This design was run with a modified .lib file in place of the original IHP SG13G2 PDK's. Gate delays, capacitances and power were changed (see the excerpt below), so these are not the results of the original IHP SG13G2. The PDK's .lef, .gds and wire RC files are unchanged.

**config.mk**
```make
export PLATFORM = ihp-sg13g2
export DESIGN_NAME = reg_bank_write
export DESIGN_NICKNAME = d
export VERILOG_FILES = /design/src/rtl/reg_bank_write.sv
export SDC_FILE = /design/constraint.sdc
export NUM_CORES = 1
export LEC_CHECK = 0
export BUFFER_PORTS_ARGS = -buffer_cell sg13g2_buf_2
export CAP_MARGIN = 0
export CORE_MARGIN = 17
export CORE_UTILIZATION = 55
export CTS_CLUSTER_DIAMETER = 200
export CTS_CLUSTER_SIZE = 7
export DETAILED_ROUTE_END_ITERATION = 8
export LIB_FILES = /design/modified/sg13g2_stdcell_typ_1p20V_25C.lib
export PLACE_DENSITY = 0.8
export SLEW_MARGIN = 5
export SYNTH_ARGS = -nofsm -noshare
export SYNTH_HDL_FRONTEND = slang
export SYNTH_SLANG_ARGS = --single-unit
```
**constraint.sdc**
```tcl
create_clock -name clk_i -period 3.7 [get_ports clk_i]
set_input_delay 0.185 -clock clk_i [delete_from_list [all_inputs] [get_ports clk_i]]
set_output_delay 0.185 -clock clk_i [all_outputs]
set_load 0.05 [all_outputs]
```
**src/rtl/reg_bank_write.sv**
```systemverilog
// Write side of the 16 x DATA_W register bank: single writes plus a masked block-write sequencer.
// Optional feature macro REG_BANK_PC_INC_EN adds pc_inc_i, which auto-increments r15 by 4.
module reg_bank_write #(
   parameter int                DATA_W  = 32,
   parameter logic [DATA_W-1:0] R15_RST = '0
) (
   input  logic              clk_i,
   input  logic              rst_i,
   input  logic              wr_en_i,
   input  logic [3:0]        wr_sel_i,
   input  logic [DATA_W-1:0] wr_data_i,
   input  logic              blk_start_i,
   input  logic [15:0]       blk_mask_i,
   input  logic              blk_valid_i,
   input  logic [DATA_W-1:0] blk_data_i,
`ifdef REG_BANK_PC_INC_EN
   input  logic              pc_inc_i,
`endif
   output logic              blk_ready_o,
   output logic              blk_busy_o,
   output logic              blk_done_o,
   output logic [DATA_W-1:0] r0_o,
   output logic [DATA_W-1:0] r1_o,
   output logic [DATA_W-1:0] r2_o,
   output logic [DATA_W-1:0] r3_o,
   output logic [DATA_W-1:0] r4_o,
   output logic [DATA_W-1:0] r5_o,
   output logic [DATA_W-1:0] r6_o,
   output logic [DATA_W-1:0] r7_o,
   output logic [DATA_W-1:0] r8_o,
   output logic [DATA_W-1:0] r9_o,
   output logic [DATA_W-1:0] r10_o,
   output logic [DATA_W-1:0] r11_o,
   output logic [DATA_W-1:0] r12_o,
   output logic [DATA_W-1:0] r13_o,
   output logic [DATA_W-1:0] r14_o,
   output logic [DATA_W-1:0] r15_o
);

   typedef enum logic [1:0] {IDLE, BURST, DONE} state_t;

   state_t            state_q, state_d;
   logic [15:0]       rem_q, rem_d;
   logic [DATA_W-1:0] regs_q [16];
   logic [DATA_W-1:0] regs_d [16];
   logic [3:0]        idx;
   logic              accept;

   // Target of the current burst word: lowest register still pending.
   always_comb begin
      idx = 4'd0;
      for (int i = 15; i >= 0; i--) begin
         if (rem_q[i]) idx = 4'(i);
      end
   end

   assign accept = (state_q == BURST) && blk_valid_i;

   // NOTE: every output and next-state signal gets a default first, so no path leaves one unassigned and no latch is inferred.
   always_comb begin
      state_d     = state_q;
      rem_d       = rem_q;
      blk_ready_o = 1'b0;
      blk_busy_o  = 1'b0;
      blk_done_o  = 1'b0;
      case (state_q)
         IDLE: begin
            if (blk_start_i) begin
               rem_d   = blk_mask_i;
               state_d = (blk_mask_i != 16'd0) ? BURST : DONE;
            end
         end
         BURST: begin
            blk_ready_o = 1'b1;
            blk_busy_o  = 1'b1;
            if (blk_valid_i) begin
               rem_d   = rem_q & (rem_q - 16'd1);
               state_d = (rem_d == 16'd0) ? DONE : BURST;
            end
         end
         DONE: begin
            blk_busy_o = 1'b1;
            blk_done_o = 1'b1;
            state_d    = IDLE;
         end
         default: state_d = IDLE;
      endcase
   end

   // The burst write is applied last so it overrides a single write to the same register.
   always_comb begin
      regs_d = regs_q;
      if (wr_en_i) regs_d[wr_sel_i] = wr_data_i;
      if (accept)  regs_d[idx]      = blk_data_i;
`ifdef REG_BANK_PC_INC_EN
      if (pc_inc_i && !(wr_en_i && wr_sel_i == 4'hF) && !(accept && idx == 4'hF))
         regs_d[15] = regs_q[15] + DATA_W'(4);
`endif
   end

   // NOTE: sequential state uses non-blocking assignments so every register samples pre-edge values.
   always_ff @(posedge clk_i) begin
      if (rst_i) begin
         state_q <= IDLE;
         rem_q   <= 16'd0;
         // NOTE: the bank is a register file, not RAM, so every entry has a defined reset value.
         for (int i = 0; i < 15; i++) regs_q[i] <= '0;
         regs_q[15] <= R15_RST;
      end else begin
         state_q <= state_d;
         rem_q   <= rem_d;
         regs_q  <= regs_d;
      end
   end

   assign r0_o  = regs_q[0];
   assign r1_o  = regs_q[1];
   assign r2_o  = regs_q[2];
   assign r3_o  = regs_q[3];
   assign r4_o  = regs_q[4];
   assign r5_o  = regs_q[5];
   assign r6_o  = regs_q[6];
   assign r7_o  = regs_q[7];
   assign r8_o  = regs_q[8];
   assign r9_o  = regs_q[9];
   assign r10_o = regs_q[10];
   assign r11_o = regs_q[11];
   assign r12_o = regs_q[12];
   assign r13_o = regs_q[13];
   assign r14_o = regs_q[14];
   assign r15_o = regs_q[15];

endmodule

```
**ihp-sg13g2_excerpts/config.mk**
```make
# Excerpt of ihp-sg13g2/config.mk
# The design's config.mk overrides what is set with ?=.
export DONT_USE_CELLS += \
sg13g2_lgcp_1 \
sg13g2_sighold \
sg13g2_slgcp_1 \
sg13g2_dfrbp_2
export CORE_MARGIN ?= 17.5
export PLACE_DENSITY ?= 0.65
export MIN_ROUTING_LAYER    ?= Metal2
export MAX_ROUTING_LAYER    ?= Metal5
```
**ihp-sg13g2_excerpts/tech.lef**
```lef
# Excerpt of ihp-sg13g2/lef/sg13g2_tech.lef
LAYER Metal2
  TYPE ROUTING ;
  DIRECTION VERTICAL ;
  PITCH 0.48 ;
  WIDTH 0.20 ;
END Metal2
LAYER Metal3
  TYPE ROUTING ;
  DIRECTION HORIZONTAL ;
  PITCH 0.42 ;
  WIDTH 0.20 ;
END Metal3
LAYER Metal4
  TYPE ROUTING ;
  DIRECTION VERTICAL ;
  PITCH 0.48 ;
  WIDTH 0.20 ;
END Metal4
LAYER Metal5
  TYPE ROUTING ;
  DIRECTION HORIZONTAL ;
  PITCH 0.42 ;
  WIDTH 0.20 ;
END Metal5
# Excerpt of ihp-sg13g2/lef/sg13g2_stdcell.lef
SITE CoreSite
  CLASS CORE ;
  SIZE 0.48 BY 3.78 ;
END CoreSite
```
**ihp-sg13g2_excerpts/setRC.tcl**
```tcl
# Excerpt of ihp-sg13g2/setRC.tcl
# kohm/um and pF/um, for estimates until the routed wires are extracted.
set_layer_rc -layer Metal2 -resistance 2.53519E-03 -capacitance 1.69121E-04
set_layer_rc -layer Metal3 -resistance 1.54329E-03 -capacitance 1.82832E-04
set_layer_rc -layer Metal4 -resistance 6.31424E-04 -capacitance 1.66454E-04
set_layer_rc -layer Metal5 -resistance 6.84051E-04 -capacitance 8.57431E-05
set_wire_rc -signal -resistance 2.07259E-03 -capacitance 1.73072E-04
set_wire_rc -clock -resistance 2.48603E-03 -capacitance 1.44812E-04
```
**ihp-sg13g2_excerpts/modified/cells.lib**
```liberty
/* modified .lib (not the original values) */
/* An excerpt, not the whole library; the values are the modified ones that the flow read. It holds,
   for a selection of cell families, the type with the most instances after synthesis of run 1. Some
   cells of the worst setup path after synthesis of run 1 are included. Delay tables are given for
   some arcs of that path, cut to the rows and columns near its slews and loads. Where several
   tables fit an arc's edges, the slowest sets its delay; tables that set no delay on this path are
   left out. Further tables are examples, with their first few index points only. Everything else is
   left out. */
/* /design/modified/sg13g2_stdcell_typ_1p20V_25C.lib (modified) */
library (sg13g2_stdcell_typ_1p20V_25C) {
  delay_model : table_lookup;
  capacitive_load_unit (1,pf);
  leakage_power_unit : "1pW";
  time_unit : "1ns";
  voltage_unit : "1V";
  nom_voltage : 1.2;
  power_lut_template (POWER_7x7ds1) {
    variable_1 : input_transition_time;
    variable_2 : total_output_net_capacitance;
  }
  lu_table_template (TIMING_DELAY_7x7ds1) {
    variable_1 : input_net_transition;
    variable_2 : total_output_net_capacitance;
  }
  power_lut_template (passive_POWER_7x1ds1) {
    variable_1 : input_transition_time;
  }
  cell (sg13g2_a21oi_1) {
    area : 9.072;
    cell_leakage_power : 103.029;
    pin (Y) {
      direction : "output";
      function : "!((A1*A2)+B1)";
      max_capacitance : 0.3;
      internal_power () {
        related_pin : "B1";
        rise_power (POWER_7x7ds1) {
          index_1 ("0.0186, 0.0966, 0.174");
          index_2 ("0.001, 0.0234");
          values ( \
            "0.00194021, 0.00232732", \
            "0.00188878, 0.00211201", \
            "0.00202201, 0.00204578" \
          );
        }
      }
    }
    pin (A1) {
      direction : "input";
      capacitance : 0.00286322;
    }
    pin (A2) {
      direction : "input";
      capacitance : 0.00289702;
    }
    pin (B1) {
      direction : "input";
      capacitance : 0.00273438;
    }
  }
  cell (sg13g2_a221oi_1) {
    area : 14.5152;
    pin (Y) {
      direction : "output";
      function : "!((A1*A2)+(B1*B2)+C1)";
      max_capacitance : 0.3;
      timing () {
        related_pin : "C1";
        timing_sense : negative_unate;
        timing_type : combinational;
        when : "(!A1 * !A2 * B1 * !B2)";
        cell_rise (TIMING_DELAY_7x7ds1) {
          index_1 ("0.0186, 0.0966");
          index_2 ("0.001, 0.0234, 0.039");
          values ( \
            "0.10342, 0.387404, 0.580885", \
            "0.151697, 0.442306, 0.636633" \
          );
        }
      }
    }
    pin (A1) {
      direction : "input";
      capacitance : 0.00281822;
    }
    pin (A2) {
      direction : "input";
      capacitance : 0.00285235;
    }
    pin (B1) {
      direction : "input";
      capacitance : 0.0027783;
    }
    pin (B2) {
      direction : "input";
      capacitance : 0.00286956;
    }
    pin (C1) {
      direction : "input";
      capacitance : 0.0027131;
    }
  }
  cell (sg13g2_and2_1) {
    area : 9.072;
    cell_leakage_power : 169.26;
    pin (X) {
      direction : "output";
      function : "(A*B)";
      max_capacitance : 0.3;
      timing () {
        related_pin : "A";
        timing_sense : positive_unate;
        timing_type : combinational;
        cell_rise (TIMING_DELAY_7x7ds1) {
          index_1 ("0.0186, 0.0966, 0.174");
          index_2 ("0.001, 0.0234");
          values ( \
            "0.0808829, 0.1648", \
            "0.120154, 0.205259", \
            "0.145925, 0.232038" \
          );
        }
      }
    }
    pin (A) {
      direction : "input";
      capacitance : 0.00239001;
    }
    pin (B) {
      direction : "input";
      capacitance : 0.00238395;
    }
  }
  cell (sg13g2_buf_1) {
    area : 7.2576;
    cell_leakage_power : 138.999;
    pin (X) {
      direction : "output";
      function : "A";
      max_capacitance : 0.3;
    }
    pin (A) {
      direction : "input";
      capacitance : 0.00190125;
    }
  }
  cell (sg13g2_buf_4) {
    area : 14.5152;
    pin (X) {
      direction : "output";
      function : "A";
      max_capacitance : 1.2;
      timing () {
        related_pin : "A";
        timing_sense : positive_unate;
        timing_type : combinational;
        cell_fall (TIMING_DELAY_7x7ds1) {
          index_1 ("0.0186, 0.0966");
          index_2 ("0.001, 0.0936");
          values ( \
            "0.0686891, 0.139311", \
            "0.10983, 0.181561" \
          );
        }
      }
    }
    pin (A) {
      direction : "input";
      capacitance : 0.00310981;
    }
  }
  cell (sg13g2_dfrbpq_1) {
    area : 48.9888;
    cell_leakage_power : 321.625;
    pin (Q) {
      direction : "output";
      function : "IQ";
      max_capacitance : 0.3;
      timing () {
        related_pin : "CLK";
        timing_sense : non_unate;
        timing_type : rising_edge;
        cell_fall (TIMING_DELAY_7x7ds1) {
          index_1 ("0.0186, 0.0966");
          index_2 ("0.001, 0.0234");
          values ( \
            "0.188228, 0.255124", \
            "0.234111, 0.301161" \
          );
        }
      }
    }
    pin (CLK) {
      direction : "input";
      capacitance : 0.0026312;
      internal_power () {
        rise_power (passive_POWER_7x1ds1) {
          index_1 ("0.0186, 0.0966, 0.174");
          values ( \
            "0.00883744, 0.0085284, 0.00854952" \
          );
        }
      }
    }
    pin (D) {
      direction : "input";
      capacitance : 0.00134864;
    }
    pin (RESET_B) {
      direction : "input";
      capacitance : 0.00483233;
    }
    ff (IQ,IQN) {
      clear : "RESET_B'";
      clocked_on : "CLK";
      next_state : "D";
    }
  }
  cell (sg13g2_inv_1) {
    area : 5.4432;
    cell_leakage_power : 49.1425;
    pin (Y) {
      direction : "output";
      function : "!(A)";
      max_capacitance : 0.3;
      timing () {
        related_pin : "A";
        timing_sense : negative_unate;
        timing_type : combinational;
        cell_rise (TIMING_DELAY_7x7ds1) {
          index_1 ("0.0186, 0.0966");
          index_2 ("0.001, 0.0234, 0.039");
          values ( \
            "0.0213873, 0.0882928, 0.133262", \
            "0.0414267, 0.132474, 0.179236" \
          );
        }
      }
    }
    pin (A) {
      direction : "input";
      capacitance : 0.00240866;
    }
  }
  cell (sg13g2_mux2_1) {
    area : 18.144;
    cell_leakage_power : 320.241;
    pin (X) {
      direction : "output";
      function : "(!S*A0)+(S*A1)";
      max_capacitance : 0.3;
      timing () {
        related_pin : "S";
        timing_sense : negative_unate;
        timing_type : combinational;
        when : "(A0 * !A1)";
        cell_fall (TIMING_DELAY_7x7ds1) {
          index_1 ("0.0186, 0.0966");
          index_2 ("0.001, 0.0234");
          values ( \
            "0.176031, 0.259949", \
            "0.21843, 0.302256" \
          );
        }
      }
      internal_power () {
        related_pin : "S";
        rise_power (POWER_7x7ds1) {
          index_1 ("0.0186, 0.0966, 0.174");
          index_2 ("0.001, 0.0234");
          values ( \
            "0.00698911, 0.00728217", \
            "0.00691878, 0.00719698", \
            "0.00689476, 0.00711844" \
          );
        }
      }
    }
    pin (A0) {
      direction : "input";
      capacitance : 0.00308641;
    }
    pin (A1) {
      direction : "input";
      capacitance : 0.00320192;
    }
    pin (S) {
      direction : "input";
      capacitance : 0.00560584;
    }
  }
  cell (sg13g2_nand2_1) {
    area : 7.2576;
    cell_leakage_power : 70.6837;
    pin (Y) {
      direction : "output";
      function : "!(A*B)";
      max_capacitance : 0.3;
      timing () {
        related_pin : "A";
        timing_sense : negative_unate;
        timing_type : combinational;
        cell_rise (TIMING_DELAY_7x7ds1) {
          index_1 ("0.0186, 0.0966");
          index_2 ("0.001, 0.0234");
          values ( \
            "0.0270344, 0.103364", \
            "0.0520097, 0.15412" \
          );
        }
      }
    }
    pin (A) {
      direction : "input";
      capacitance : 0.00239532;
    }
    pin (B) {
      direction : "input";
      capacitance : 0.00247184;
    }
  }
  cell (sg13g2_nor2_1) {
    area : 7.2576;
    cell_leakage_power : 61.3634;
    pin (Y) {
      direction : "output";
      function : "!(A+B)";
      max_capacitance : 0.3;
    }
    pin (A) {
      direction : "input";
      capacitance : 0.00237173;
    }
    pin (B) {
      direction : "input";
      capacitance : 0.00227687;
    }
  }
  cell (sg13g2_nor4_2) {
    area : 21.7728;
    pin (Y) {
      direction : "output";
      function : "!(A+B+C+D)";
      max_capacitance : 0.6;
      timing () {
        related_pin : "C";
        timing_sense : negative_unate;
        timing_type : combinational;
        cell_rise (TIMING_DELAY_7x7ds1) {
          index_1 ("0.0186, 0.0966, 0.174");
          index_2 ("0.001, 0.0468, 0.078");
          values ( \
            "0.138149, 0.553424, 0.831931", \
            "0.173899, 0.59287, 0.87222", \
            "0.197931, 0.629545, 0.909256" \
          );
        }
      }
    }
    pin (A) {
      direction : "input";
      capacitance : 0.00449193;
    }
    pin (B) {
      direction : "input";
      capacitance : 0.00445938;
    }
    pin (C) {
      direction : "input";
      capacitance : 0.00442421;
    }
    pin (D) {
      direction : "input";
      capacitance : 0.0043165;
    }
  }
  cell (sg13g2_o21ai_1) {
    area : 9.072;
    cell_leakage_power : 84.8488;
    pin (Y) {
      direction : "output";
      function : "!((A1+A2)*B1)";
      max_capacitance : 0.3;
      timing () {
        related_pin : "A1";
        timing_sense : negative_unate;
        timing_type : combinational;
        cell_fall (TIMING_DELAY_7x7ds1) {
          index_1 ("0.0186, 0.0966, 0.174, 0.3294");
          index_2 ("0.001, 0.0234");
          values ( \
            "0.0685872, 0.209248", \
            "0.108354, 0.261301", \
            "0.133031, 0.305321", \
            "0.164976, 0.376733" \
          );
        }
      }
    }
    pin (A1) {
      direction : "input";
      capacitance : 0.00296696;
    }
    pin (A2) {
      direction : "input";
      capacitance : 0.00293973;
    }
    pin (B1) {
      direction : "input";
      capacitance : 0.00282447;
    }
  }
  cell (sg13g2_or2_1) {
    area : 9.072;
    cell_leakage_power : 109.15;
    pin (X) {
      direction : "output";
      function : "(A+B)";
      max_capacitance : 0.3;
    }
    pin (A) {
      direction : "input";
      capacitance : 0.00180219;
    }
    pin (B) {
      direction : "input";
      capacitance : 0.0016769;
    }
  }
  cell (sg13g2_or4_1) {
    area : 14.5152;
    pin (X) {
      direction : "output";
      function : "(A+B+C+D)";
      max_capacitance : 0.3;
      timing () {
        related_pin : "B";
        timing_sense : positive_unate;
        timing_type : combinational;
        cell_fall (TIMING_DELAY_7x7ds1) {
          index_1 ("0.0186, 0.0966");
          index_2 ("0.001, 0.0234, 0.039");
          values ( \
            "0.244789, 0.362148, 0.417818", \
            "0.280599, 0.39817, 0.454085" \
          );
        }
      }
    }
    pin (A) {
      direction : "input";
      capacitance : 0.00188913;
    }
    pin (B) {
      direction : "input";
      capacitance : 0.00182292;
    }
    pin (C) {
      direction : "input";
      capacitance : 0.001799;
    }
    pin (D) {
      direction : "input";
      capacitance : 0.00173907;
    }
  }
  cell (sg13g2_tiehi) {
    area : 7.2576;
    cell_leakage_power : 79.5506;
    pin (L_HI) {
      direction : "output";
      function : "1";
    }
  }
}
```
(results with the modified .lib)
# After elaboration in Yosys (flattened, before gate mapping)
# Index checks and enable logic that the tools add are counted.
# Widths: inputs -> output; s select.
# word_totals
ff_bits	530
inputBits	89
out_inout_bits	515
wordCells	75
# op_classes
add_sub_neg	1
order_cmp	4
n_eq_ne	4
muxes	35
n_bitwise	3
n_reduce_logical	10
# ops
op	n
$bwmux 512	2
$mux 512	2
$demux 32 s4	2
$mux 32	2
$mux 4	16
$mux 16	2
$pmux 16 s2	1
$and 16x16->16	1
$logic_not 16->1	1
$reduce_bool 16->1	1
$sub 16x1->16 const B	1
$ge 5x5->1 const B	2
$lt 5x1->1 const B	2
$not 4->5	2
$mux 2	4
$ne 2x2->1 const B	2
$pmux 2 s2	1
$logic_and 1x1->1	3
$mux 1	3
$reduce_and 3->1	1
$eq 2x1->1 const B	1
$eq 2x2->1 const B	1
$logic_not 2->1	1
$reduce_and 2->1	1
other kinds (2)	2

# Depth between registers and ports, before layout
# Gate-level depths: netlist of run 1.
# depth
word_depth	23
depth_mapped	11
mapped_depth_nobuf	5

# Worst setup path before layout of run 1
# Ideal clock, no wire load.
# synth_timing
path_type	reg-to-reg
from	register rem_q[5]
to	register regs_q, in the netlist r1_o[16]
setup_ps	153
arrival_time_ps	1760
t_required_ps	3547
setup_slack_ps	1787
stages_incl_launch_ff	11
path_buffers	5
synth_period_minus_slack_ps	1913
cell_sequence	dfrbpq_1 buf_16 buf_16 or4_1 buf_4 nor4_2 o21ai_1 a221oi_1 buf_8 buf_16 mux2_1
# synth_via
elab_chain_cells	13
elab_cells_between_ends	14
cone_classes	order compare (2); mux (10); bitwise (1); reduce/logical (1)
# synth_rtl
element	line_no	source
start, declared	43	logic [15:0] rem_q, rem_d;
start signal, assigned	111	rem_q <= rem_d;
$mux 4 (*) (6 in series)	53	if (rem_q[i]) idx = 4'(i);
$not 4->5 (not written as such) (*)	94	if (accept) regs_d[idx] = blk_data_i;
$ge 5x5->1 (not written as such) / $lt 5x1->1 (equally long branches)	94	
$logic_and 1x1->1 (not written as such)	94	
$mux 32 (not written as such)	94	
$demux 32 s4 (*)	94	
$bwmux 512 (*)	94	
$mux 512 (*)	94	
end signal, assigned	112	regs_q <= regs_d;
end, declared	44	logic [DATA_W-1:0] regs_q [16];
# Every way passes the cells marked *; elsewhere a longest branch is shown, timed or not.
# A chain may end at the register's enable or synchronous reset.

# Final worst setup path of run 1
# layout_timing
from	register rem_q[5]
to	register regs_q, in the netlist r1_o[12]
# The elaborated chain is that of the path after synthesis.

# The excerpt's cells in the synthesized netlist of run 1
# synth_cells_by_type
lib_cell	n	total_area_um2
dfrbpq_1	530	25964.1
nand2_1	491	3563.5
a21oi_1	466	4227.6
mux2_1	446	8092.2
o21ai_1	281	2549.2
buf_1	253	1836.2
nor2_1	99	718.5
a221oi_1	73	1059.6
buf_4	50	725.8
inv_1	16	87.1
or2_1	12	108.9
nor4_2	6	130.6
or4_1	5	72.6
and2_1	4	36.3
tiehi	1	7.3
types not in the excerpt (23)	588	6905.2
all cells	3321	56084.5

# Worst setup path after synthesis of run 1, arc by arc
# Ideal clock, no wire load.
# synth_path_start
path_type	reg-to-reg
launch_clk_at_ns	0.0000
# synth_path_arcs
lib_cell	arc	edge_in_out	input_slew_ns	fanout	output_load_pF	cell_delay_ns
dfrbpq_1	CLK -> Q	rise -> fall	0.0000	1	0.0141	0.2163
buf_16	A -> X	fall -> fall	0.0634	4	0.0250	0.0976
buf_16	A -> X	fall -> fall	0.0244	10	0.0256	0.0773
or4_1	B -> X	fall -> fall	0.0231	1	0.0030	0.2572
buf_4	A -> X	fall -> fall	0.0567	9	0.0265	0.1084
nor4_2	C -> Y	fall -> rise	0.0396	2	0.0048	0.1827
o21ai_1	A1 -> Y	rise -> fall	0.1600	1	0.0026	0.1409
a221oi_1	C1 -> Y	fall -> rise	0.0769	1	0.0073	0.2210
buf_8	A -> X	rise -> rise	0.2721	5	0.0550	0.1799
buf_16	A -> X	rise -> rise	0.0556	10	0.0566	0.0934
mux2_1	S -> X	rise -> fall	0.0325	1	0.0014	0.1849
# synth_path_end
arrival_time_ns	1.7597
t_required_ns	3.5466
setup_slack_ns	1.7869

(results with the modified .lib)
==> flow_summary.json, run 1 <==
{
  "drtIter0Drc": 1828,
  "total_count_of_max_transition_violations_in_the_final_report": 0,
  "setup_repair_after_global_routing_missed_its_margin": "no",
  "violated_checks": "max-fanout violations",
  "clock_power_share": 0.360,
  "worst-slew-pin-transition_ns": 1.08,
  "cts_root_buf": "sg13g2_buf_16",
  "cts.sinks": 530,
  "setup_viol": 0,
  "yosysMostFrequentCell": "sg13g2_dfrbpq_1",
  "fin_worst_hold_slack_ns": 0.119,
  "critPathArrivalTime_ns": 3.51,
  "post_synth.cell_area_avg_um2": 16.9,
  "power.net_switching_mw": 2.93,
  "metal4_length_um": 5890,
  "clk_transition_reported_paths_ns": 0.03,
  "dp_worst_setup_slack_ns": 0.473,
  "route.metal3.wl_um": 79300,
  "vdd_drop_max_uv": 4330,
  "final_cells": 4635,
  "initial_cell_density_of_the_core": 0.561,
  "fin_util": 0.686,
  "worst_case_setup_margin_in_the_final_layout_ns": 0.391,
  "die_w_um": 353,
  "status": "complete, but fails checks",
  "leakage_nw": 2980,
  "synth_comb_area_leader": "simple AND/OR/NAND/NOR gates",
  "fin_nets": 4721,
  "synth_xor_area_frac": 0,
  "yosys_warnings": 1,
  "grt_start_max_net_pins": 17,
  "internal_power_mw": 9.58,
  "wire_length_of_the_first_global_routing_pass_um": 223000,
  "floorplan.die_area_um2": 125000,
  "layout_min_cycle_time_ns": 3.31,
  "routed_wl_um": 154000,
  "pwr-share-seq": 0.522,
  "cts_tree": "built",
  "worst_skew_pair.late_latency_ns": 0.37,
  "grt_pass1_vias": 27913,
  "synthTopCellsByArea": "sg13g2_dfrbpq_1 46%, sg13g2_mux2_1 14%, sg13g2_a21oi_1 7.5%, sg13g2_nand2_1 6.4%, sg13g2_nand2b_1 4.8%",
  "worst_setup_path_startpoint": "rem_q[5]",
  "dp_hpwl_um": 125000,
  "timing.fmax_mhz": 302,
  "hold_path_startpoint": "blk_mask_i[15]",
  "final_cell_area_um2": 68600,
  "fin_total_pwr_mw": 12.5,
  "hold_viol_final": 0,
  "grt_antenna_before_repair": 0,
  "period_share": 0.894,
  "slew_headroom": 0.568,
  "detail_route.wl_per_cell_um": 33.2,
  "fanout_violations": 1,
  "portBuffers": 603,
  "synthToLayoutAreaGrowth_pct": 22.3,
  "yosys-top-cells-count": "530 x sg13g2_dfrbpq_1, 491 x sg13g2_nand2_1, 466 x sg13g2_a21oi_1",
  "synth.top_cell.area_share": 0.463,
  "cts.hold.buffers_added": 0,
  "worst_clock_skew_ns": 0.0197,
  "crit-reg2reg-launch": "rem_q[5]",
  "tns_ns": 0,
  "p_sw_frac": 0.234,
  "synth_compound_gate_area_share": 0.143,
  "groute.usage.overall": 0.155,
  "well_tap_count": 0,
  "remaining_drc_errors": 0,
  "fp.dieH_um": 353,
  "synth_area_leader_cell": "sg13g2_dfrbpq_1",
  "fp.coreArea_um2": 100000,
  "post-cts-setup-buffer-count": 0,
  "post_synth_instance_area_um2": 56100,
  "cts_max_level": 4,
  "grt.overflow.total": 0,
  "synth-main-ff-cell": "sg13g2_dfrbpq_1",
  "n_antenna_cell": 0,
  "postCtsResizedCells": 0,
  "endpoint_kind": "flip-flop",
  "io_pins": 604,
  "synth_simple_gate_area_share": 0.156,
  "synth_seq_cells": 530,
  "synth_cells": 3321,
  "placedCellCount": 4537,
  "via_count": 27977,
  "max_cap_viol_count": 0,
  "power.share.combinational": 0.118,
  "setup.worst_path.class": "flip-flop to flip-flop",
  "route.antenna.remaining_nets": 0,
  "rows": 83,
  "cts_buffers": 93,
  "netlist-cell-type-count": 38,
  "drive_above_1_share": 0.164,
  "clockBufferDepth": 3,
  "avgViaCountPerCell": 6.04,
  "power.density_nw_per_um2": 183,
  "worstPathRequired_ns": 3.90,
  "gp_routability_congestion": 0.622,
  "synth_seq_area_share": 0.463,
  "synthMuxAreaShare": 0.145,
  "post_dp_cell_area_um2": 64200,
  "wirelength_metal2_um": 68100,
  "first_pass_iters": 5,
  "path_max_fanout": 8,
  "worst_hold_path_type": "input pin to flip-flop",
  "start_kind": "flip-flop"
}
layout by cell type, fill, tap and decap left out, types with 10 or more instances in the layout:
| cell type | count |
|---|---|
| sg13g2_a21oi_1 | 466 |
| sg13g2_nand4_1 | 10 |
| sg13g2_a221oi_1 | 73 |
| sg13g2_nand2_1 | 491 |
| sg13g2_nor2_1 | 99 |
| sg13g2_nor2b_2 | 24 |
| sg13g2_dfrbpq_1 | 530 |
| sg13g2_nor4_1 | 42 |
| sg13g2_nor2b_1 | 10 |
| sg13g2_or2_1 | 12 |
| sg13g2_mux2_1 | 446 |
| sg13g2_nand2b_1 | 296 |
| sg13g2_buf_16 | 97 |
| sg13g2_a22oi_1 | 10 |
| sg13g2_o21ai_1 | 281 |
| sg13g2_nand3_1 | 12 |
| sg13g2_tiehi | 530 |
| sg13g2_nor3_1 | 16 |
| sg13g2_buf_1 | 511 |
| sg13g2_buf_2 | 621 |
| sg13g2_inv_1 | 16 |
cells by family after synthesis:
logic type             count (synthesis)
DFF                                  530
other                                  1
buffers and inverters                463
AOI/OAI and AO/OA                    837
muxes                                448
and+or+nand+nor                     1042
critical path, stage by stage, from the launching register on:
cell and delay, ns:
sg13g2_dfrbpq_1 0.29, sg13g2_buf_1 0.20, sg13g2_nor2_2 0.09, sg13g2_a221oi_1 0.42, sg13g2_o21ai_1 0.37, sg13g2_a221oi_1 0.95
sg13g2_buf_2 0.37, sg13g2_buf_2 0.21, sg13g2_mux2_1 0.25
final cells by class:
cell class | count | area, um2
Clock buffer | 97 | 4400
Clock inverter | 1 | 7.26
Fill cell | 4640 | 31400
Inverter | 18 | 102
Multi-Input combinational cell | 2327 | 24900
Sequential cell | 530 | 26000
Tie cell | 530 | 3850
Timing Repair Buffer | 1132 | 9340
final timing paths:
check | to | slack [ns] | cells after the start
max | r1_o[12] | 0.39 | 8
min | rem_q[15] | 0.12 | 3
max reg2reg | r1_o[12] | 0.39 | 8
min reg2reg | rem_q[2] | 0.45 | 2
power groups by stage:
stage / logic [mW] / clock network [mW] / registers (mW)
6_report: 1.47 / 4.50 / 6.54
3_3_place_gp: 1.41 / 0 / 6.58
2_1_floorplan: 0.804 / 0 / 6.83
5_1_grt: 1.59 / 4.71 / 6.55
4_1_cts: 1.44 / 4.49 / 6.53
3_5_place_dp: 1.43 / 0 / 6.59
layer usage:
metal | global-route usage | vias to the layer above | part of all wire
Metal3 | 0.288 | 1045 | 0.52
Metal1 | - | 13877 | -
Metal4 | 0.00165 | 35 | 0.038
Metal5 | 0.00132 | - | 0.0039
Metal2 | 0.332 | 13020 | 0.44
(Power assumes the default switching activity.)
==> inputs of run 2 (changes only) <==
Settings changed: PLACE_DENSITY 0.8 to 0.85.
(results with the modified .lib)
==> run 2 against run 1 <==
- the run still ends with max-fanout violations unresolved
- power increased by 0.27%
- die area unchanged
- worst hold slack got worse by 0.0028 ns
- sequential share of layout area about the same
- sequential cell count unchanged
- clock power about the same
- maximum frequency increased by 6.7%
- global-route usage increased by 0.087 points
- critical path type unchanged
==> flow_summary.json, run 2 (synthesis gave the netlist of run 1 again) <==
{
  "status": "complete, but fails checks",
  "violated_checks": "max-fanout violations",
  "synthToLayoutAreaGrowth_pct": 22.3,
  "path_max_fanout": 8,
  "die_w_um": 353,
  "routed_wl_um": 155000,
  "rows": 83,
  "leakage_nw": 3020,
  "worst-slew-pin-transition_ns": 0.962,
  "worst_hold_path.num_cells": 3,
  "endpoint_kind": "flip-flop",
  "post-cts-setup-buffer-count": 0,
  "worstPathBufferInverterCount": 2,
  "worstPathRequired_ns": 3.90,
  "cts_buffers": 93,
  "timing.fmax_mhz": 323,
  "start_kind": "flip-flop",
  "power.density_nw_per_um2": 183,
  "fp.dieH_um": 353,
  "initial_cell_density_of_the_core": 0.561,
  "drtIter0Drc": 2284,
  "crit-reg2reg-launch": "rem_q[5]",
  "worst_case_setup_margin_in_the_final_layout_ns": 0.600,
  "slew_headroom": 0.616,
  "metal4_length_um": 7540,
  "fin_nets": 4727,
  "via_count": 28497,
  "route.metal3.wl_um": 80400,
  "dp_worst_setup_slack_ns": 0.735,
  "dp_hpwl_um": 124000,
  "first_pass_iters": 5,
  "cts.hold.buffers_added": 0,
  "well_tap_count": 0,
  "hold_viol_final": 0,
  "total_count_of_max_transition_violations_in_the_final_report": 0,
  "placedCellCount": 4543,
  "layout_min_cycle_time_ns": 3.10,
  "critical-path-slowest-cell": "sg13g2_nand4_1",
  "hold_end": "rem_q[12]",
  "final_cells": 4641,
  "critPathArrivalTime_ns": 3.30,
  "setup_repair_after_global_routing_missed_its_margin": "no",
  "detail_route.wl_per_cell_um": 33.5,
  "drive_above_1_share": 0.164,
  "worst_hold_path_type": "input pin to flip-flop",
  "cts_max_level": 4,
  "cp_top_family": "simple AND/OR/NAND/NOR gates",
  "final_cell_area_um2": 68600,
  "cp_slowest_stage_delay_ns": 0.87,
  "clockBufferDepth": 3,
  "worst_clock_skew_ns": 0.00870,
  "io_pins": 604,
  "rrSetupSlack_ns": 0.60,
  "fanout_violations": 1,
  "layout_commonest_cell": "sg13g2_buf_2",
  "route.antenna.remaining_nets": 0,
  "final_cell_mix": "622 x sg13g2_buf_2, 530 x sg13g2_dfrbpq_1, 530 x sg13g2_tiehi, 516 x sg13g2_buf_1, 491 x sg13g2_nand2_1",
  "wire_length_of_the_first_global_routing_pass_um": 224000,
  "tns_ns": 0,
  "hold_path_startpoint": "blk_mask_i[12]",
  "gp_routability_congestion": 0.616,
  "groute.usage.overall": 0.156,
  "n_fill_cell": 4501,
  "setup.worst_path.class": "flip-flop to flip-flop",
  "remaining_drc_errors": 0,
  "worst_skew_pair.late_latency_ns": 0.36,
  "fp.coreArea_um2": 100000,
  "grt.overflow.total": 0,
  "clk_transition_reported_paths_ns": 0.03,
  "worst_setup_path_startpoint": "rem_q[5]",
  "grt_start_max_net_pins": 17,
  "portBuffers": 603,
  "cts.sinks": 530,
  "period_share": 0.838,
  "post_dp_cell_area_um2": 64200,
  "max_cap_viol_count": 0,
  "avgViaCountPerCell": 6.14,
  "grt_antenna_before_repair": 0,
  "reg2reg_depth": 7,
  "grt_pass1_vias": 28096,
  "postCtsResizedCells": 0,
  "cts_tree": "built",
  "wirelength_metal2_um": 66800,
  "floorplan.die_area_um2": 125000,
  "setup_viol": 0,
  "timing.critical_path.cells": "or2_1 -> o21ai_1 -> a22oi_1 -> nand4_1 -> buf_2 -> buf_1 -> mux2_1",
  "cts_root_buf": "sg13g2_buf_16",
  "worstSetupPathDepth": 7,
  "n_antenna_cell": 0,
  "critical_path.reg2reg.endpoint": "r9_o[8]",
  "vdd_drop_max_uv": 5560
}
==> run 2: cell count changes in the layout (fill, tap and decap cells not counted), sizes merged <==
| cell | delta |
|---|---|
| buf | +6 |
==> run 2: report_power, final <==
group | switching (mW) | internal [mW] | total, mW
logic | 1.10 | 0.378 | 1.48
clock network | 1.75 | 2.77 | 4.53
registers | 0.113 | 6.43 | 6.54
total | 2.96 | 9.58 | 12.6
==> run 2: worst min-delay path, cell delays in order <==
cell            delay (ns)
sg13g2_buf_2          0.08
sg13g2_nand3_1        0.06
sg13g2_a21oi_1        0.09
==> run 2: area by class of cell <==
class                           count  area [um2]  area share
Clock buffer                       97        4400      0.0641
Clock inverter                      1        7.26    0.000106
Inverter                           18         102     0.00148
Multi-Input combinational cell   2327       24900       0.363
Sequential cell                   530       26000       0.378
Tie cell                          530        3850      0.0561
Timing Repair Buffer             1138        9390       0.137
==> run 2: how the worst max path moves through the flow <==
stage	endpoint
final	r9_o[8]
after CTS	r9_o[8]
after floorplan	r1_o[16]
after global routing	r1_o[16]
after detailed placement	r9_o[8]
after global placement	r1_o[2]
==> run 2: per-stage QoR <==
| step | power (mW) | hold slack, ns | util |
|---|---|---|---|
| 6_report | 12.6 | 0.116 | 0.686 |
| 3_5_place_dp | 8.01 | 0.462 | 0.642 |
| 4_1_cts | 12.5 | 0.0549 | 0.686 |
| 3_3_place_gp | 7.98 | 0.453 | 0.642 |
| 2_1_floorplan | 7.63 | 0.350 | - |
| 5_1_grt | 12.9 | 0.0744 | 0.686 |
==> run 2: layer usage <==
metal,vias up,GRT usage,part of all wire
Metal1,13891,-,-
Metal4,48,0.00580,0.049
Metal5,-,0.000568,0.0034
Metal3,1270,0.291,0.52
Metal2,13288,0.329,0.43
==> inputs of run 3 (changes only) <==
Clock period 3.7 ns to 3.2 ns, I/O delays scaled along.
(results with the modified .lib)
==> run 3 against run 2 <==
- the flow still finishes with violations (max-fanout violations)
- non-clock buffer count is 19 higher
- register-to-register slack worse by 0.33 ns
- critical path depth is the same
- clock skew is 0.0060 ns higher
- critical path type unchanged
==> flow_summary.json, run 3 (synthesis gave the netlist of run 1 again) <==
{
  "status": "complete, but fails checks",
  "violated_checks": "max-fanout violations",
  "critical-path-slowest-cell": "sg13g2_a221oi_1",
  "die_w_um": 353,
  "p_sw_frac": 0.236,
  "endpoint_kind": "flip-flop",
  "fin_worst_hold_slack_ns": 0.0975,
  "clk_transition_reported_paths_ns": 0.03,
  "timing.fmax_mhz": 341,
  "grt.overflow.total": 0,
  "route.metal3.wl_um": 80700,
  "vdd_drop_max_uv": 6090,
  "critPathArrivalTime_ns": 3.13,
  "via_count": 28459,
  "rows": 83,
  "worst_skew_pair.late_latency_ns": 0.36,
  "fp.coreArea_um2": 100000,
  "cts.hold.buffers_added": 0,
  "worst_clock_skew_ns": 0.0147,
  "worst-slew-pin-transition_ns": 0.870,
  "rrSetupSlack_ns": 0.27,
  "post-cts-setup-buffer-count": 0,
  "power.net_switching_mw": 3.42,
  "cts_buffers": 93,
  "total_count_of_max_transition_violations_in_the_final_report": 0,
  "metal4_length_um": 6680,
  "route.antenna.remaining_nets": 0,
  "remaining_drc_errors": 0,
  "synthToLayoutAreaGrowth_pct": 22.6,
  "drive_above_1_share": 0.163,
  "cts.sinks": 530,
  "start_kind": "flip-flop",
  "avgViaCountPerCell": 6.11,
  "groute.usage.overall": 0.158,
  "detail_route.wl_per_cell_um": 33.6,
  "final_cell_mix": "618 x sg13g2_buf_2, 539 x sg13g2_buf_1, 530 x sg13g2_dfrbpq_1, 530 x sg13g2_tiehi, 491 x sg13g2_nand2_1",
  "worstPathBufferInverterCount": 2,
  "placedCellCount": 4561,
  "fin_nets": 4746,
  "cts_max_level": 4,
  "floorplan.die_area_um2": 125000,
  "grt_pass1_vias": 28314,
  "layout_min_cycle_time_ns": 2.93,
  "hold_path_startpoint": "blk_mask_i[15]",
  "period_share": 0.916,
  "worst_case_setup_margin_in_the_final_layout_ns": 0.270,
  "final_cells": 4660,
  "cp_top_family": "compound AO/OA/AOI/OAI gates",
  "internal_power_mw": 11.1,
  "io_pins": 604,
  "initial_cell_density_of_the_core": 0.561,
  "setup.worst_path.class": "flip-flop to flip-flop",
  "hold_viol_final": 0,
  "max_cap_viol_count": 0,
  "routed_wl_um": 157000,
  "pwr-share-seq": 0.522,
  "fp.dieH_um": 353,
  "postCtsResizedCells": 0,
  "dp_worst_setup_slack_ns": 0.168,
  "critical_path.reg2reg.endpoint": "r1_o[7]",
  "well_tap_count": 0,
  "slew_headroom": 0.653,
  "fin_total_pwr_mw": 14.5,
  "reg2reg_depth": 7,
  "cts_tree": "built",
  "clock_power_share": 0.360,
  "setup_viol": 0,
  "dp_hpwl_um": 126000,
  "layout_commonest_cell": "sg13g2_buf_2",
  "n_antenna_cell": 0,
  "fanout_violations": 1,
  "timing.critical_path.cells": "nor2_1 -> a221oi_1 -> o21ai_1 -> a221oi_1 -> buf_1 -> buf_1 -> mux2_1",
  "hold_end": "rem_q[15]",
  "worst_hold_path.num_cells": 3,
  "path_max_fanout": 8,
  "drtIter0Drc": 2314,
  "power.share.combinational": 0.118,
  "wirelength_metal2_um": 68500,
  "worst_hold_path_type": "input pin to flip-flop",
  "cp_slowest_stage_delay_ns": 0.52,
  "leakage_nw": 3010,
  "power.density_nw_per_um2": 211,
  "grt_start_max_net_pins": 17,
  "portBuffers": 603,
  "cts_root_buf": "sg13g2_buf_16",
  "clockBufferDepth": 3,
  "crit-reg2reg-launch": "rem_q[13]",
  "grt_antenna_before_repair": 0,
  "tns_ns": 0,
  "worstPathRequired_ns": 3.40,
  "wire_length_of_the_first_global_routing_pass_um": 227000,
  "gp_routability_congestion": 0.619,
  "first_pass_iters": 5,
  "setup_repair_after_global_routing_missed_its_margin": "no"
}
[run 3: area by class of cell]
type | count | area (um2)
Multi-Input combinational cell | 2327 | 24900
Tie cell | 530 | 3850
Fill cell | 4501 | 31300
Sequential cell | 530 | 26000
Clock buffer | 97 | 4400
Timing Repair Buffer | 1157 | 9520
Inverter | 18 | 102
Clock inverter | 1 | 7.26
[run 3: through the flow]
step           area, um2  utilization
6_report           68700        0.687
5_1_grt            68700        0.687
4_1_cts            68700        0.687
3_5_place_dp       64300        0.643
3_3_place_gp       64300        0.643
2_1_floorplan      59900            -
[run 3: tightest hold or removal path, stage by stage]
cell and delay (ns):
sg13g2_buf_2 0.09, sg13g2_nand2_1 0.05, sg13g2_a21oi_1 0.09
[run 3: worst max-delay path by stage]
stage / from / end / slack, ns / cells after the start
after floorplan: rem_q[5] / r1_o[16] / 1.29 / 10
after CTS: rem_q[2] / r8_o[4] / 0.18 / 8
after global routing: rem_q[13] / r1_o[4] / 0.10 / 7
final: rem_q[13] / r1_o[7] / 0.27 / 7
after global placement: rem_q[2] / r8_o[4] / 0.27 / 8
after detailed placement: rem_q[2] / r8_o[4] / 0.17 / 8
[run 3: power by group through the flow]
stage	clock network, mW	registers, mW	logic, mW
6_report	5.23	7.56	1.71
5_1_grt	5.45	7.57	1.84
4_1_cts	5.19	7.56	1.67
3_5_place_dp	0	7.61	1.65
3_3_place_gp	0	7.61	1.62
2_1_floorplan	0	7.89	0.929
[run 3: layer usage]
metal	track usage	vias up	part of all wire
Metal1	-	13917	-
Metal2	0.337	13245	0.44
Metal3	0.293	1247	0.52
Metal4	0.00398	50	0.043
Metal5	0	-	0.0036
